## config.mk

```make
export PLATFORM = ihp-sg13g2
export DESIGN_NAME = pll_lock_monitor
export DESIGN_NICKNAME = d
export VERILOG_FILES = /design/src/rtl/pll_lock_monitor.sv
export SDC_FILE = /design/constraint.sdc
export NUM_CORES = 1
export LEC_CHECK = 0
export BUFFER_PORTS_ARGS = -buffer_cell sg13g2_buf_1
export CELL_PAD_IN_SITES_DETAIL_PLACEMENT = 1
export CELL_PAD_IN_SITES_GLOBAL_PLACEMENT = 1
export CORE_MARGIN = 35
export CORE_UTILIZATION = 42
export DETAILED_ROUTE_END_ITERATION = 10
export PLACE_DENSITY_LB_ADDON = 0.1
export SYNTH_ARGS = -nofsm -noshare
export SYNTH_HDL_FRONTEND = slang
export SYNTH_SLANG_ARGS = --single-unit
```

## constraint.sdc

```tcl
create_clock -name sysclk -period 1 [get_ports sysclk]
set_input_delay 0.2 -clock sysclk [delete_from_list [all_inputs] [get_ports sysclk]]
set_output_delay 0.2 -clock sysclk [all_outputs]
set_load 0.05 [all_outputs]
```

## src/rtl/pll_lock_monitor.sv

```systemverilog
// PLL lock monitor: synchronizes locked, holds sys_rst_n until lock has settled, and re-asserts it on filtered lock loss.
// Optional lock timeout is built only when PLL_MON_TIMEOUT_EN is defined; otherwise timeout is tied to 0.
module pll_lock_monitor #(
  parameter int unsigned SETTLE_CYCLES  = 1024,
  parameter int unsigned FILTER_CYCLES  = 4,
  parameter int unsigned RELOCK_W       = 8,
  parameter int unsigned TIMEOUT_CYCLES = 16000000
) (
  input  logic                sysclk,
  input  logic                rst_n,
  input  logic                locked,
  output logic                sys_rst_n,
  output logic                ready,
  output logic                lost_lock,
  output logic [RELOCK_W-1:0] relock_count,
  output logic                timeout
);

  localparam int unsigned SET_W = (SETTLE_CYCLES > 1) ? $clog2(SETTLE_CYCLES) : 1;
  localparam int unsigned FLT_W = (FILTER_CYCLES > 1) ? $clog2(FILTER_CYCLES) : 1;

  // Empty marker scope that shows up in the hierarchy when a cycle count is configured as zero.
  if (SETTLE_CYCLES < 1 || FILTER_CYCLES < 1 || TIMEOUT_CYCLES < 1) begin : g_param_out_of_range
  end

  typedef enum logic [2:0] {
    RESET_HOLD,
    WAIT_LOCK,
    SETTLE,
    RUN,
    LOST
  } state_t;

  state_t              state, state_nxt;
  logic                locked_m, locked_s;
  logic [SET_W-1:0]    settle_cnt, settle_cnt_nxt;
  logic [FLT_W-1:0]    filt_cnt, filt_cnt_nxt;
  logic                sys_rst_n_nxt, ready_nxt, lost_lock_nxt;
  logic [RELOCK_W-1:0] relock_count_nxt;

  // Next-state and next-output decode
  always_comb begin
    state_nxt        = state;
    settle_cnt_nxt   = settle_cnt;
    filt_cnt_nxt     = filt_cnt;
    sys_rst_n_nxt    = sys_rst_n;
    ready_nxt        = ready;
    lost_lock_nxt    = 1'b0;
    relock_count_nxt = relock_count;
    case (state)
      RESET_HOLD: begin
        state_nxt     = WAIT_LOCK;
        sys_rst_n_nxt = 1'b0;
        ready_nxt     = 1'b0;
      end
      WAIT_LOCK: begin
        if (locked_s) begin
          state_nxt      = SETTLE;
          settle_cnt_nxt = '0;
        end
      end
      SETTLE: begin
        if (!locked_s) begin
          state_nxt      = WAIT_LOCK;
          settle_cnt_nxt = '0;
        end else if (settle_cnt == SET_W'(SETTLE_CYCLES - 1)) begin
          state_nxt     = RUN;
          sys_rst_n_nxt = 1'b1;
          ready_nxt     = 1'b1;
          filt_cnt_nxt  = '0;
        end else begin
          settle_cnt_nxt = settle_cnt + SET_W'(1);
        end
      end
      RUN: begin
        if (locked_s) begin
          filt_cnt_nxt = '0;
        end else if (filt_cnt == FLT_W'(FILTER_CYCLES - 1)) begin
          state_nxt     = LOST;
          sys_rst_n_nxt = 1'b0;
          ready_nxt     = 1'b0;
          lost_lock_nxt = 1'b1;
          filt_cnt_nxt  = '0;
          if (relock_count != '1) relock_count_nxt = relock_count + RELOCK_W'(1);
        end else begin
          filt_cnt_nxt = filt_cnt + FLT_W'(1);
        end
      end
      LOST: begin
        state_nxt = WAIT_LOCK;
      end
      default: begin
        state_nxt     = RESET_HOLD;
        sys_rst_n_nxt = 1'b0;
        ready_nxt     = 1'b0;
      end
    endcase
  end

  // State, synchronizer and output registers
  always_ff @(posedge sysclk or negedge rst_n) begin
    if (!rst_n) begin
      state        <= RESET_HOLD;
      locked_m     <= 1'b0;
      locked_s     <= 1'b0;
      settle_cnt   <= '0;
      filt_cnt     <= '0;
      sys_rst_n    <= 1'b0;
      ready        <= 1'b0;
      lost_lock    <= 1'b0;
      relock_count <= '0;
    end else begin
      state        <= state_nxt;
      locked_m     <= locked;
      locked_s     <= locked_m;
      settle_cnt   <= settle_cnt_nxt;
      filt_cnt     <= filt_cnt_nxt;
      sys_rst_n    <= sys_rst_n_nxt;
      ready        <= ready_nxt;
      lost_lock    <= lost_lock_nxt;
      relock_count <= relock_count_nxt;
    end
  end

`ifdef PLL_MON_TIMEOUT_EN
  localparam int unsigned TO_W = (TIMEOUT_CYCLES > 1) ? $clog2(TIMEOUT_CYCLES) : 1;

  logic [TO_W-1:0] to_cnt, to_cnt_nxt;
  logic            timeout_nxt;

  // Timeout spans SETTLE->WAIT_LOCK bounces; only RUN entry or reset clears it
  always_comb begin
    to_cnt_nxt  = to_cnt;
    timeout_nxt = timeout;
    if (state_nxt == RUN && state != RUN) begin
      to_cnt_nxt  = '0;
      timeout_nxt = 1'b0;
    end else if (state == WAIT_LOCK || state == SETTLE) begin
      if (to_cnt == TO_W'(TIMEOUT_CYCLES - 1)) timeout_nxt = 1'b1;
      else                                     to_cnt_nxt  = to_cnt + TO_W'(1);
    end
  end

  always_ff @(posedge sysclk or negedge rst_n) begin
    if (!rst_n) begin
      to_cnt  <= '0;
      timeout <= 1'b0;
    end else begin
      to_cnt  <= to_cnt_nxt;
      timeout <= timeout_nxt;
    end
  end
`else
  assign timeout = 1'b0;
`endif

endmodule

```

## ihp-sg13g2_excerpts/config.mk

```make
# From ihp-sg13g2/config.mk (excerpt)
# A value set with ?= is a default, which the design's own settings replace.
export DONT_USE_CELLS += \
sg13g2_lgcp_1 \
sg13g2_sighold \
sg13g2_slgcp_1 \
sg13g2_dfrbp_2
export IO_PLACER_V ?= Metal2
export IO_PLACER_H ?= Metal3
export CORE_MARGIN ?= 17.5
export PLACE_DENSITY ?= 0.65
export MIN_ROUTING_LAYER    ?= Metal2
export MAX_ROUTING_LAYER    ?= Metal5
```

## ihp-sg13g2_excerpts/tech.lef

```lef
# From ihp-sg13g2/lef/sg13g2_tech.lef (excerpt)
LAYER Metal1
  TYPE ROUTING ;
  DIRECTION HORIZONTAL ;
  PITCH 0.42 ;
  WIDTH 0.16 ;
END Metal1
LAYER Metal2
  TYPE ROUTING ;
  DIRECTION VERTICAL ;
  PITCH 0.48 ;
  WIDTH 0.20 ;
END Metal2
LAYER Metal3
  TYPE ROUTING ;
  DIRECTION HORIZONTAL ;
  PITCH 0.42 ;
  WIDTH 0.20 ;
END Metal3
LAYER Metal4
  TYPE ROUTING ;
  DIRECTION VERTICAL ;
  PITCH 0.48 ;
  WIDTH 0.20 ;
END Metal4
LAYER Metal5
  TYPE ROUTING ;
  DIRECTION HORIZONTAL ;
  PITCH 0.42 ;
  WIDTH 0.20 ;
END Metal5
# From ihp-sg13g2/lef/sg13g2_stdcell.lef (excerpt)
SITE CoreSite
  CLASS CORE ;
  SIZE 0.48 BY 3.78 ;
END CoreSite
```

## ihp-sg13g2_excerpts/setRC.tcl

```tcl
# From ihp-sg13g2/setRC.tcl (excerpt)
# Resistance in kohm and capacitance in pF, per um of wire. Final timing uses extracted values instead.
set_layer_rc -layer Metal2 -resistance 2.53519E-03 -capacitance 1.69121E-04
set_layer_rc -layer Metal3 -resistance 1.54329E-03 -capacitance 1.82832E-04
set_layer_rc -layer Metal4 -resistance 6.31424E-04 -capacitance 1.66454E-04
set_layer_rc -layer Metal5 -resistance 6.84051E-04 -capacitance 8.57431E-05
set_wire_rc -signal -resistance 2.07259E-03 -capacitance 1.73072E-04
set_wire_rc -clock -resistance 2.48603E-03 -capacitance 1.44812E-04
```

## ihp-sg13g2_excerpts/cells.lib

```liberty
/* Parts of the Liberty data used for synthesis and timing (excerpt, values as in the source).
   Cells: for some kinds of gate, the type with the most instances after synthesis of the first run.
   Some cells of the worst setup path after layout of the first run are included. Some of that
   path's arcs have their delay table, with only the index points near the path's slews and loads.
   Of an arc's conditions, only those that set its delay on the path are kept. Other cells,
   attributes and tables are omitted. */
/* ihp-sg13g2/lib/sg13g2_stdcell_typ_1p20V_25C.lib */
library (sg13g2_stdcell_typ_1p20V_25C) {
  delay_model : table_lookup;
  capacitive_load_unit (1,pf);
  leakage_power_unit : "1pW";
  time_unit : "1ns";
  voltage_unit : "1V";
  nom_temperature : 25;
  nom_voltage : 1.2;
  operating_conditions (sg13g2_stdcell_typ_1p20V_25C) {
    process : 1;
    temperature : 25;
    voltage : 1.2;
  }
  lu_table_template (TIMING_DELAY_7x7ds1) {
    variable_1 : input_net_transition;
    variable_2 : total_output_net_capacitance;
  }
  cell (sg13g2_buf_1) {
    area : 7.2576;
    pin (X) {
      direction : "output";
      function : "A";
      timing () {
        related_pin : "A";
        timing_sense : positive_unate;
        timing_type : combinational;
        cell_fall (TIMING_DELAY_7x7ds1) {
          index_1 ("0.0966, 0.174");
          index_2 ("0.001, 0.0234");
          values ( \
            "0.0854813, 0.142136", \
            "0.105421, 0.163464" \
          );
        }
      }
    }
    pin (A) {
      direction : "input";
      capacitance : 0.00226339;
    }
  }
  cell (sg13g2_dfrbpq_1) {
    area : 48.9888;
    cell_leakage_power : 510.516;
    pin (Q) {
      direction : "output";
      function : "IQ";
    }
    pin (CLK) {
      direction : "input";
      capacitance : 0.00276968;
    }
    pin (D) {
      direction : "input";
      capacitance : 0.00141962;
    }
    pin (RESET_B) {
      direction : "input";
      capacitance : 0.00508666;
    }
    ff (IQ,IQN) {
      clear : "RESET_B'";
      clocked_on : "CLK";
      next_state : "D";
    }
  }
  cell (sg13g2_dfrbpq_2) {
    area : 50.8032;
    pin (Q) {
      direction : "output";
      function : "IQ";
      timing () {
        related_pin : "CLK";
        timing_sense : non_unate;
        timing_type : rising_edge;
        cell_rise (TIMING_DELAY_7x7ds1) {
          index_1 ("0.0186, 0.0966");
          index_2 ("0.001, 0.0468");
          values ( \
            "0.167479, 0.239245", \
            "0.205028, 0.276785" \
          );
        }
      }
    }
    pin (CLK) {
      direction : "input";
      capacitance : 0.00277906;
    }
    pin (D) {
      direction : "input";
      capacitance : 0.00142328;
    }
    pin (RESET_B) {
      direction : "input";
      capacitance : 0.00513072;
    }
    ff (IQ,IQN) {
      clear : "RESET_B'";
      clocked_on : "CLK";
      next_state : "D";
    }
  }
  cell (sg13g2_inv_1) {
    area : 5.4432;
    cell_leakage_power : 63.0032;
    pin (Y) {
      direction : "output";
      function : "!(A)";
    }
    pin (A) {
      direction : "input";
      capacitance : 0.00286745;
    }
  }
  cell (sg13g2_nand2_1) {
    area : 7.2576;
    cell_leakage_power : 81.2456;
    pin (Y) {
      direction : "output";
      function : "!(A*B)";
    }
    pin (A) {
      direction : "input";
      capacitance : 0.00288593;
    }
    pin (B) {
      direction : "input";
      capacitance : 0.00297812;
    }
  }
  cell (sg13g2_nand3b_1) {
    area : 12.7008;
    pin (Y) {
      direction : "output";
      function : "!(!A_N*B*C)";
      timing () {
        related_pin : "C";
        timing_sense : negative_unate;
        timing_type : combinational;
        cell_fall (TIMING_DELAY_7x7ds1) {
          index_1 ("0.0186, 0.0966");
          index_2 ("0.001, 0.0234");
          values ( \
            "0.0602347, 0.196311", \
            "0.0852217, 0.226951" \
          );
        }
      }
    }
    pin (A_N) {
      direction : "input";
      capacitance : 0.00222256;
    }
    pin (B) {
      direction : "input";
      capacitance : 0.00297309;
    }
    pin (C) {
      direction : "input";
      capacitance : 0.00298984;
    }
  }
  cell (sg13g2_nor4_2) {
    area : 21.7728;
    pin (Y) {
      direction : "output";
      function : "!(A+B+C+D)";
      timing () {
        related_pin : "D";
        timing_sense : negative_unate;
        timing_type : combinational;
        cell_rise (TIMING_DELAY_7x7ds1) {
          index_1 ("0.0186, 0.0966");
          index_2 ("0.001, 0.0468");
          values ( \
            "0.0622659, 0.339914", \
            "0.0865372, 0.365531" \
          );
        }
      }
    }
    pin (A) {
      direction : "input";
      capacitance : 0.00575888;
    }
    pin (B) {
      direction : "input";
      capacitance : 0.00571716;
    }
    pin (C) {
      direction : "input";
      capacitance : 0.00567206;
    }
    pin (D) {
      direction : "input";
      capacitance : 0.00553397;
    }
  }
  cell (sg13g2_or2_2) {
    area : 10.8864;
    pin (X) {
      direction : "output";
      function : "(A+B)";
      timing () {
        related_pin : "A";
        timing_sense : positive_unate;
        timing_type : combinational;
        cell_fall (TIMING_DELAY_7x7ds1) {
          index_1 ("0.0186, 0.0966, 0.174");
          index_2 ("0.001, 0.0468, 0.078, 0.1296");
          values ( \
            "0.120569, 0.199018, 0.236608, 0.295678", \
            "0.151225, 0.230196, 0.268125, 0.327146", \
            "0.174911, 0.254961, 0.293035, 0.352274" \
          );
        }
      }
    }
    pin (A) {
      direction : "input";
      capacitance : 0.00245609;
    }
    pin (B) {
      direction : "input";
      capacitance : 0.00228363;
    }
  }
  cell (sg13g2_xor2_1) {
    area : 14.5152;
    pin (X) {
      direction : "output";
      function : "(A^B)";
      timing () {
        related_pin : "B";
        timing_sense : positive_unate;
        timing_type : combinational;
        when : "!A";
        cell_rise (TIMING_DELAY_7x7ds1) {
          index_1 ("0.0186, 0.0966, 0.174");
          index_2 ("0.001, 0.0234, 0.039");
          values ( \
            "0.0748588, 0.203347, 0.292217", \
            "0.106176, 0.236836, 0.326459", \
            "0.127468, 0.258204, 0.347816" \
          );
        }
      }
    }
    pin (A) {
      direction : "input";
      capacitance : 0.00574527;
    }
    pin (B) {
      direction : "input";
      capacitance : 0.00513561;
    }
  }
}
```

### Cells and area after synthesis of the first run, for the excerpt's cell types

Instances and area:

| cell type | count | area of all instances (um^2) |
|---|---|---|
| dfrbpq_1 | 27 | 1,322.7 |
| inv_1 | 15 | 81.6 |
| nand2_1 | 12 | 87.1 |
| xor2_1 | 4 | 58.1 |
| nand3b_1 | 4 | 50.8 |
| buf_1 | 2 | 14.5 |
| types not in the excerpt (24) | 86 | 908.7 |
| total | 150 | 2,523.6 |

### Slew, load and delay along the final worst setup path of the first run

With extracted wires. A load is pins plus wire; the timer also models wire resistance, so a delay can differ from the table's value at that load.

| start of the path | value |
|---|---|
| path type | register to register |
| launch clock arrival | 0.1971 ns |

Arc by arc:

| cell type | timing arc | transitions | input wire delay (ns) | slew at the input (ns) | output load (pF) | cell delay (ns) |
|---|---|---|---|---|---|---|
| dfrbpq_2 | CLK -> Q | rise -> rise | 0.0000 | 0.0500 | 0.0194 | 0.2113 |
| nand3b_1 | C -> Y | rise -> fall | 0.0001 | 0.0517 | 0.0069 | 0.1075 |
| or2_2 | A -> X | fall -> fall | 0.0001 | 0.0832 | 0.0486 | 0.2264 |
| buf_1 | A -> X | fall -> fall | 0.0011 | 0.0979 | 0.0084 | 0.1044 |
| nor4_2 | D -> Y | fall -> rise | 0.0001 | 0.0367 | 0.0080 | 0.1103 |
| xor2_1 | B -> X | rise -> rise | 0.0001 | 0.1285 | 0.0025 | 0.1235 |

| end of the path | value |
|---|---|
| arrival | 1.0820 ns |
| data required time | 1.0783 ns |
| path slack | -0.0036 ns |

==> metrics, run 1 <==
Worst setup EP type=register; Leak=146 nW; mapped cell area=roughly 2500 um^2; CTS tree=done; max-fanout violation count=0; TritonRoute pass-1 iters=4; fin. max-slew vios=0; WL final=about 5000 um; IO Pins=15; fin worst setup slack=-3.64 ps; Tcrit/Tclk final=100%; CP Data Arrival Time=between 1000 and 1500 ps; Min Clock Period, post-route=around 1000 ps; path depth of the worst reg2reg path=5; worst path required time=around 1100 ps; hold buffers post-CTS=0; Fill cells=~380; Rel. slew slack=90.5%; worst slack, placed=-45.5 ps; Die X=about 150 um; GRT overflow=0; sequential-to-total area share from yosys stat=between 50 and 60%; global-route wire length before repair=~7600 um; starting density of the core=about 45%; Critical Setup Path Class=reg -> reg; final setup skew=roughly 4.5 ps; die area=approximately 22000 um^2; vias in the first global route=about 1200; Clk pin slew, worst setup/hold paths=~50 ps; largest cells by area after synthesis=dfrbpq_1 52%, nand2_1 3.5%, inv_1 3.2%, a21o_1 3.0%, a22oi_1 3.0%; Clock Latency Late Sink=~200 ps; worst hold stages=1; startpoint types=register; Clock Sinks=27; Synth Warn #=1; Finish-stage setup viols=2; Post-synth top flop=dfrbpq_1; Tightest Hold Check Type=in -> reg; Clk Tree Root Cell=buf_4; # rows=19; H-tree Lvls=2; DRC viols=0; CP max FO=7; status=finished, violations left; CTS Buf Count=5; Slew @ Worst Pin=between 200 and 250 ps; routed len/inst=between 20 and 25 um; unique cell type count in the Yosys netlist=30; initial drt markers=83; ant diodes=0; failing checks=setup timing; Max VDD drop=between 6000 and 7000 uV; layout cell share with drive strength beyond 1=17.9%; fin util=a little under three fifths; pwr/cell area=about 950 nW/um^2; vias post-DR=1204; CTS Buffer Depth=2; P&R area growth vs syn=23.6%; Chip Height=148 um; Syn Inst Count=150; RSZ-0062 raised after global routing=true; Synth area leader=dfrbpq_1; I/O Buffers=13; gpl congestion=~0.50; hpwl dp=3770 um; number of nets in the layout=between 200 and 250; Fin. Hold Viols=0; largest net degree at the start of global routing=9; f_max=roughly 1 GHz; cell with the most instances after synthesis=dfrbpq_1; placed cells=around 190; top-area cell type share of the netlist area=52.4%; Max-Cap Viols=0; worst reg2reg setup slack=-4 ps; GRT Util Overall=3.00%; slowest stage delay, CP=230 ps; initial antenna violation count=0; CP Cell Sequence=nand3b_1 -> or2_2 -> buf_1 -> nor4_2 -> xor2_1; Cell Count, Final, Fillers Out=between 200 and 250; slowest stage cell on the critical path=or2_2; post-DR vias/cell=a little under 6; TAP cells=0; syn_nets=approximately 150; Mean Syn Cell Area=~17 um^2; core area=5550 um^2; Antenna Nets Post-Route=0; most frequent cells after synthesis=27 x dfrbpq_1, 15 x inv_1, 12 x nand2_1; #FFs+latches synth=27
timing repair:
action,CTS,global route
gates resized for setup,5,13
endpoints found under the setup margin,5,20
setup buffers,0,12
pin swaps,2,15
layout make-up:
class,count,area (um^2),share of cell area [%]
Multi-Input combinational cell,100,1100,35.1
Clock buffer,7,87.1,2.79
Timing Repair Buffer,56,508,16.3
Tie cell,1,7.26,0.233
Inverter,15,81.6,2.62
Sequential cell,27,1330,42.8
Clock inverter,1,5.44,0.175
per-layer routing:
metal | global-route usage [%] | vias to the layer above | routed length (um)
Metal2 | 7.58 | 544 | 2830
Metal4 | 0 | 0 | 54
Metal1 | - | 643 | -
Metal5 | 0 | - | 0
Metal3 | 4.70 | 17 | 2070
critical path, delay by kind of cell (launching register included):
kind / cells / cell delay [ps]
XOR/XNOR: 1 / 120
buffers and inverters: 1 / 100
flip-flops: 1 / 210
AND/OR/NAND/NOR: 3 / 450
registers in the layout (all words and copies together), names as in the netlist:
signal and flops:
filt_cnt 2, locked_m 1, locked_s 1, lost_lock 1, ready 1, relock_count 8, settle_cnt 10, state 3
stage by stage:
step	cell area, um^2	total power [W]	TNS [ps]	hold slack, ps
floorplan	2540	0.00228	-24.6	184
global placement	2820	0.00244	0	185
detailed placement	2820	0.00247	-76.4	189
CTS	2940	0.00292	-6.22	76.3
global route	3120	0.00310	-695	67.9
finish	3120	0.00296	-7.13	82.8
layout by cell type, fill, tap and decap left out, types with 4 or more instances in the layout:
master	Yosys	layout
dfrbpq_1	27	21
nand4_1	4	4
dfrbpq_2	0	6
buf_1	2	48
nor3_2	1	6
nand2b_1	6	5
buf_8	2	5
xnor2_1	4	4
nand2_1	12	12
buf_4	2	7
nor2_1	8	6
a21o_1	6	6
xor2_1	4	4
nand3b_1	4	4
a21oi_1	8	6
o21ai_1	8	8
inv_1	15	16
a22oi_1	7	7
nand3_1	7	7
power breakdown:
group	switching (W)	internal [W]
clock	0.000231	0.000210
sequential	0.0000676	0.00168
combinational	0.000456	0.000313
final timing paths:
path / from / endpoint
hold / removal: locked / locked_m
setup / recovery: state[1] / relock_count[5]
hold reg to reg: locked_m / locked_s
min in group asynchronous: rst_n / relock_count[6]
max in group asynchronous: rst_n / state[1]
setup reg to reg: state[1] / relock_count[5]
cell families (layout without fill, tap and decap cells):
logic type,count (synthesis),in the layout,synth area share [%]
AOI/OAI and AO/OA,32,32,13.5
xor gates and xnor gates,8,8,4.60
buffers and inverters,22,79,7.19
DFF,27,27,52.4
muxes,1,1,0.719
other,1,1,0.288
and+or+nand+nor,59,59,21.3
No activity file was read; power rests on OpenSTA's default activity.
==> inputs of run 2 (changes only) <==
--- a/config.mk
+++ b/config.mk
@@ -9,7 +9,7 @@
 export CELL_PAD_IN_SITES_DETAIL_PLACEMENT = 1
 export CELL_PAD_IN_SITES_GLOBAL_PLACEMENT = 1
 export CORE_MARGIN = 35
-export CORE_UTILIZATION = 42
+export CORE_UTILIZATION = 45
 export DETAILED_ROUTE_END_ITERATION = 10
 export PLACE_DENSITY_LB_ADDON = 0.1
 export SYNTH_ARGS = -nofsm -noshare
==> constraint.sdc (replaced) <==
create_clock -name sysclk -period 1.16 [get_ports sysclk]
set_input_delay 0.232 -clock sysclk [delete_from_list [all_inputs] [get_ports sysclk]]
set_output_delay 0.232 -clock sysclk [all_outputs]
set_load 0.05 [all_outputs]
==> run 2 against run 1 <==
The flow now finishes without violations. Sequential share of layout area rose by 4.1 points. Final area fell by 9.5%. Via count is 3.8% lower. Sequential power down 13%. Cell count shrank 9.2%. Register-to-register slack better by 60 ps. Critical endpoint is now settle_cnt[5]. Largest power group unchanged. Highest routed layer unchanged.
==> metrics, run 2 (synthesis results as in run 1) <==
ant diodes=0; Psw=roughly 0.00063 W; Metal2 Usage GRT=7.43%; combinational power share=a little under a quarter; die area=21000 um^2; WL final=~4700 um; number of nets in the layout=192; f_max=approximately 0.9 GHz; Die X=~140 um; Antenna Nets Post-Route=0; largest registers=settle_cnt: 10 flops, relock_count: 8 flops, state: 3 flops; gpl congestion=~0.49; I/O Buffers=13; pwr/cell area=~870 nW/um^2; initial antenna violation count=0; worst slack, placed=-19.7 ps; startpoint types=register; fin. max-slew vios=0; Clk pin slew, worst setup/hold paths=50 ps; CP Data Arrival Time=~1200 ps; Worst setup EP type=register; max-fanout violation count=0; Max-Cap Viols=0; status=complete, no violations; Tightest Hold Check Type=in -> reg; Clk Tree Root Cell=buf_4; Tcrit/Tclk final=between 90% and 100%; Metal4 Wirelength=around 90 um; GRT overflow=0; initial drt markers=70; CTS tree=done; final total power=0.00246 W; hpwl dp=3650 um; DRC viols=0; commonest non-fill, non-tap cell in the layout=buf_1; Rel. slew slack=between 90% and 100%; Metal3 Use GR=4.89%; layout cell share with drive strength beyond 1=between 7 and 8%; worst path required time=between 1000 and 1500 ps; Clk pwr share=between 10% and 20%; Seq pwr share=roughly 62%; TritonRoute pass-1 iters=4; Finish-stage setup viols=0; max reg flops=10; GR peak layer=Metal2; Clock Sinks=27; vias post-DR=roughly 1200; CTS Buf Count=5; Fill cells=around 390; H-tree Lvls=2; CP max FO=8; most frequent cells in the layout=38 x buf_1, 27 x dfrbpq_1, 16 x inv_1, 12 x nand2_1; starting density of the core=about 47%; global-route wire length before repair=7370 um; vias in the first global route=between 1000 and 1500; P&R area growth vs syn=11.9%; # rows=19; post-DR vias/cell=just over 6; Clock Latency Late Sink=about 200 ps; WL Metal3=between 2000 and 2500 um; GRT Util Overall=~3%; Critical Setup Path Class=reg -> reg; fin worst setup slack=between 60 and 70 ps; Min Clock Period, post-route=between 1000 and 1500 ps; CTS Buffer Depth=2; GRT Metal4 Usage=0%; Leak=between 100 and 150 nW; core area=5340 um^2; wl on Metal2=2520 um; hold buffers post-CTS=0; Slew @ Worst Pin=243 ps; Net Sw Frac=25.8%; Top reg by flops=settle_cnt; Fin. Hold Viols=0; Chip Height=145 um; routed len/inst=around 25 um; fin util=52.8%; Max VDD drop=4570 uV; IO Pins=15; final setup skew=between 4 and 5 ps; largest net degree at the start of global routing=9; TAP cells=0; Pint=0.00182 W
-- run 2: worst paths after layout --
check,endpoint,slack [ps],depth (start not counted),from
min in group asynchronous,relock_count[3],300,1,rst_n
worst min-delay path,locked_m,110,1,locked
worst max-delay path,settle_cnt[5],60,6,state[1]
worst max register to register,settle_cnt[5],60,6,state[1]
worst min register to register,locked_s,200,0,locked_m
max in group asynchronous,settle_cnt[5],560,2,rst_n
-- run 2: area by class of cell --
cell class,instances,area (um^2),area share [%]
Clock buffer,5,72.6,2.57
Sequential cell,27,1320,46.9
Timing Repair Buffer,39,285,10.1
Multi-Input combinational cell,100,1050,37.1
Tie cell,1,7.26,0.257
Inverter,15,81.6,2.89
Clock inverter,1,5.44,0.193
-- run 2: power groups by stage --
stage | Combinational (W) | Clock (W) | Sequential (W)
5_1_grt | 0.000631 | 0.000402 | 0.00154
2_1_floorplan | 0.000392 | 0 | 0.00157
4_1_cts | 0.000533 | 0.000372 | 0.00153
3_3_place_gp | 0.000518 | 0 | 0.00154
6_report | 0.000563 | 0.000365 | 0.00153
3_5_place_dp | 0.000529 | 0 | 0.00155
-- run 2: stage by stage --
step / cell area [um^2] / std cells / setup TNS, ps / hold WS [ps]
floorplan: 2530 / 150 / 0 / 184
global placement: 2650 / 173 / 0 / 185
detailed placement: 2650 / 173 / -19.7 / 189
CTS: 2740 / 179 / 0 / 109
global route: 2820 / 188 / -7.91 / 101
finish: 2820 / 188 / 0 / 113
-- run 2: critical path: stages (launching register included) --
cell,delay [ps]
dfrbpq_1,260
buf_1,130
nand2b_1,100
nor2_2,160
buf_1,160
a21oi_1,90
a22oi_1,80
-- run 2: routing by layer --
layer,vias to the layer above,share of wire [%]
Metal5,-,0
Metal2,539,53
Metal3,8,45
Metal1,611,-
Metal4,0,1.9
-- run 2: timing repair --
action | 4_1_cts | 5_1_grt
setup buffers | 0 | 9
gates resized for setup | 2 | 3
pin swaps | 0 | 4
setup endpoints to repair | 1 | 8
==> inputs of run 3 (changes only) <==
--- a/config.mk
+++ b/config.mk
@@ -5,13 +5,16 @@
 export SDC_FILE = /design/constraint.sdc
 export NUM_CORES = 1
 export LEC_CHECK = 0
+export ABC_AREA = 1
 export BUFFER_PORTS_ARGS = -buffer_cell sg13g2_buf_1
 export CELL_PAD_IN_SITES_DETAIL_PLACEMENT = 1
 export CELL_PAD_IN_SITES_GLOBAL_PLACEMENT = 1
 export CORE_MARGIN = 35
 export CORE_UTILIZATION = 45
 export DETAILED_ROUTE_END_ITERATION = 10
+export MAX_ROUTING_LAYER = Metal4
 export PLACE_DENSITY_LB_ADDON = 0.1
+export SKIP_CTS_REPAIR_TIMING = 1
 export SYNTH_ARGS = -nofsm -noshare
 export SYNTH_HDL_FRONTEND = slang
 export SYNTH_SLANG_ARGS = --single-unit
==> run 3 against run 2 <==
The run now ends with setup timing unresolved. Critical path type unchanged. Hold slack improved by 8.3 ps. Global-route usage increased by 1.0 points. Register-to-register slack got worse by 60 ps. Utilization increased by 4.8 points. Clock skew increased by 1.3 ps.
==> metrics, run 3 <==
status=finished, violations left; failing checks=setup timing; Antenna Nets Post-Route=0; routed len/inst=between 20 and 25 um; largest net degree at the start of global routing=9; fin worst setup slack=-3.06 ps; pwr/cell area=861 nW/um^2; Hold Startpoint=locked; initial antenna violation count=0; H-tree Lvls=2; IO Pins=15; commonest non-fill, non-tap cell in the layout=buf_1; crit path from=settle_cnt[1]; r2r startpoint=settle_cnt[1]; number of nets in the layout=about 200; Rel. slew slack=90.3%; highest routed layer=Metal4; GRT Util Overall=between 4 and 5%; global-route wire length before repair=roughly 6600 um; wl on Metal2=between 2000 and 3000 um; RSZ-0062 raised after global routing=true; placed cells=roughly 180; Metal4 Wirelength=34 um; CP Data Arrival Time=~1200 ps; Leak=around 120 nW; Chip Height=~140 um; Synth Warn #=1; Mean Syn Cell Area=between 15 and 20 um^2; Max VDD drop=around 10000 uV; Net Sw Frac=between 20 and 25%; vias in the first global route=1087; Fill cells=around 360; DRC viols=0; Hold Slack=between 100 and 150 ps; syn_nets=151; Slew @ Worst Pin=about 240 ps; Clock Latency Late Sink=around 200 ps; Critical Setup Path Class=reg -> reg; largest cells by area after synthesis=dfrbpq_1 57%, nand2_1 11%, inv_1 5.4%, a21oi_1 4.3%, nand3_1 3.5%; startpoint types=register; WL final=4460 um; Top reg by flops=settle_cnt; # rows=18; max reg flops=10; fin. max-slew vios=0; compound-gate portion of the synthesized area=under 10%; Seq pwr share=around 62%; Clk pin slew, worst setup/hold paths=around 50 ps; TAP cells=0; Synth area leader=dfrbpq_1; Finish-stage setup viols=2; unique cell type count in the Yosys netlist=20; Pint=roughly 0.0018 W; largest registers=settle_cnt: 10 flops, relock_count: 8 flops, state: 3 flops; Psw=just under 0.0006 W; vias post-DR=1053; xor-xnor portion of the synthesized cell area=3.76%; ant diodes=0; final total power=0.00242 W; most frequent cells in the layout=39 x buf_1, 22 x inv_1, 21 x nand2_1, 20 x dfrbpq_1, 15 x nand2_2; cell area after layout=roughly 2800 um^2; layout cell share with drive strength beyond 1=20.9%; gpl congestion=about 0.6; WL Metal3=1740 um; sequential-to-total area share from yosys stat=57.1%; CTS Buffer Depth=2; mapped cell area=roughly 2300 um^2; CTS tree=done; Post-synth top flop=dfrbpq_1; I/O Buffers=13; GRT overflow=0; Clk pwr share=15.9%; Cell Area, Placed=around 2600 um^2; TritonRoute pass-1 iters=3; top-area cell type share of the netlist area=57.1%; post-synthesis mux area share=0%; Worst setup EP type=register; most frequent cells after synthesis=34 x nand2_1, 27 x dfrbpq_1, 23 x inv_1; starting density of the core=a little under half; Min Clock Period, post-route=about 1200 ps; initial drt markers=34; combinational power share=roughly 23%; largest family of logic cells by synthesized area=simple AND/OR/NAND/NOR gates; Cell Count, Final, Fillers Out=just under 200; Die X=142 um; Clock Sinks=27; Syn Inst Count=around 150; post-DR vias/cell=roughly 5.4; die area=about 20000 um^2; CTS Buf Count=5; hpwl dp=3320 um; f_max=0.860 GHz; worst path required time=1240 ps; final setup skew=roughly 5.9 ps; Fin. Hold Viols=0; Simple-Gate Fraction of Synth Area=25.9%; Tcrit/Tclk final=100%; core area=~5000 um^2; P&R area growth vs syn=21.2%; Max-Cap Viols=0; #FFs+latches synth=27; CP max FO=8; cell with the most instances after synthesis=nand2_1; max-fanout violation count=0; Tightest Hold Check Type=in -> reg; Clk Tree Root Cell=buf_4
## run 3: cell count changes in the layout (fill, tap and decap cells not counted), moves of 5 or more
cell	delta
a22oi_1	-5
a21o_1	-6
dfrbpq_2	+7
inv_1	+6
nand2_2	+15
dfrbpq_1	-7
nand2_1	+9
## run 3: worst paths after layout
path	cells after the start	slack [ps]	to
worst max-delay path	9	-3	settle_cnt[3]
worst min-delay path	1	120	locked_m
worst max register to register	9	-3	settle_cnt[3]
worst min register to register	0	200	locked_s
max in group asynchronous	2	520	relock_count[2]
min in group asynchronous	1	320	relock_count[6]
## run 3: area by class of cell
| cell class | instances | area (um^2) | share of cell area (%) |
|---|---|---|---|
| Multi-Input combinational cell | 95 | 914 | 32.6 |
| Clock buffer | 7 | 87.1 | 3.10 |
| Clock inverter | 1 | 5.44 | 0.194 |
| Tie cell | 1 | 7.26 | 0.259 |
| Timing Repair Buffer | 42 | 328 | 11.7 |
| Sequential cell | 27 | 1340 | 47.6 |
| Inverter | 23 | 129 | 4.59 |
## run 3: stage by stage
step	setup slack, ps	TNS (ps)	util (%)
2_1_floorplan	-32.7	-71.3	-
3_3_place_gp	17.4	0	52.6
3_5_place_dp	-65.1	-238	52.6
4_1_cts	-91.3	-379	54.5
5_1_grt	-80.5	-1050	57.7
6_report	-3.06	-5.25	57.7
## run 3: layer usage
| layer | up-vias | track usage (%) |
|---|---|---|
| Metal1 | 583 | - |
| Metal2 | 466 | 7.68 |
| Metal3 | 4 | 4.28 |
| Metal4 | 0 | 0 |
| Metal5 | - | - |
## run 3: power groups by stage
stage	Sequential, W	Combinational, W	Clock [W]
global route	0.00150	0.000600	0.000427
finish	0.00149	0.000543	0.000384
detailed placement	0.00151	0.000481	0
CTS	0.00149	0.000488	0.000396
global placement	0.00150	0.000461	0
floorplan	0.00154	0.000250	0
## run 3: logic make-up after synthesis
logic type	after synthesis
compound gates	17
xor+xnor	6
buf+inv	25
flops	27
other cells	1
simple gates	72
## run 3: worst max-delay path, stage by stage (launching register included)
cell and delay (ps):
dfrbpq_2 200, nand2_2 70, nor3_2 110, nand4_1 160, nor3_2 140, nand3_1 140
nand2_2 60, buf_8 90, nand2_1 50, nand2_1 30
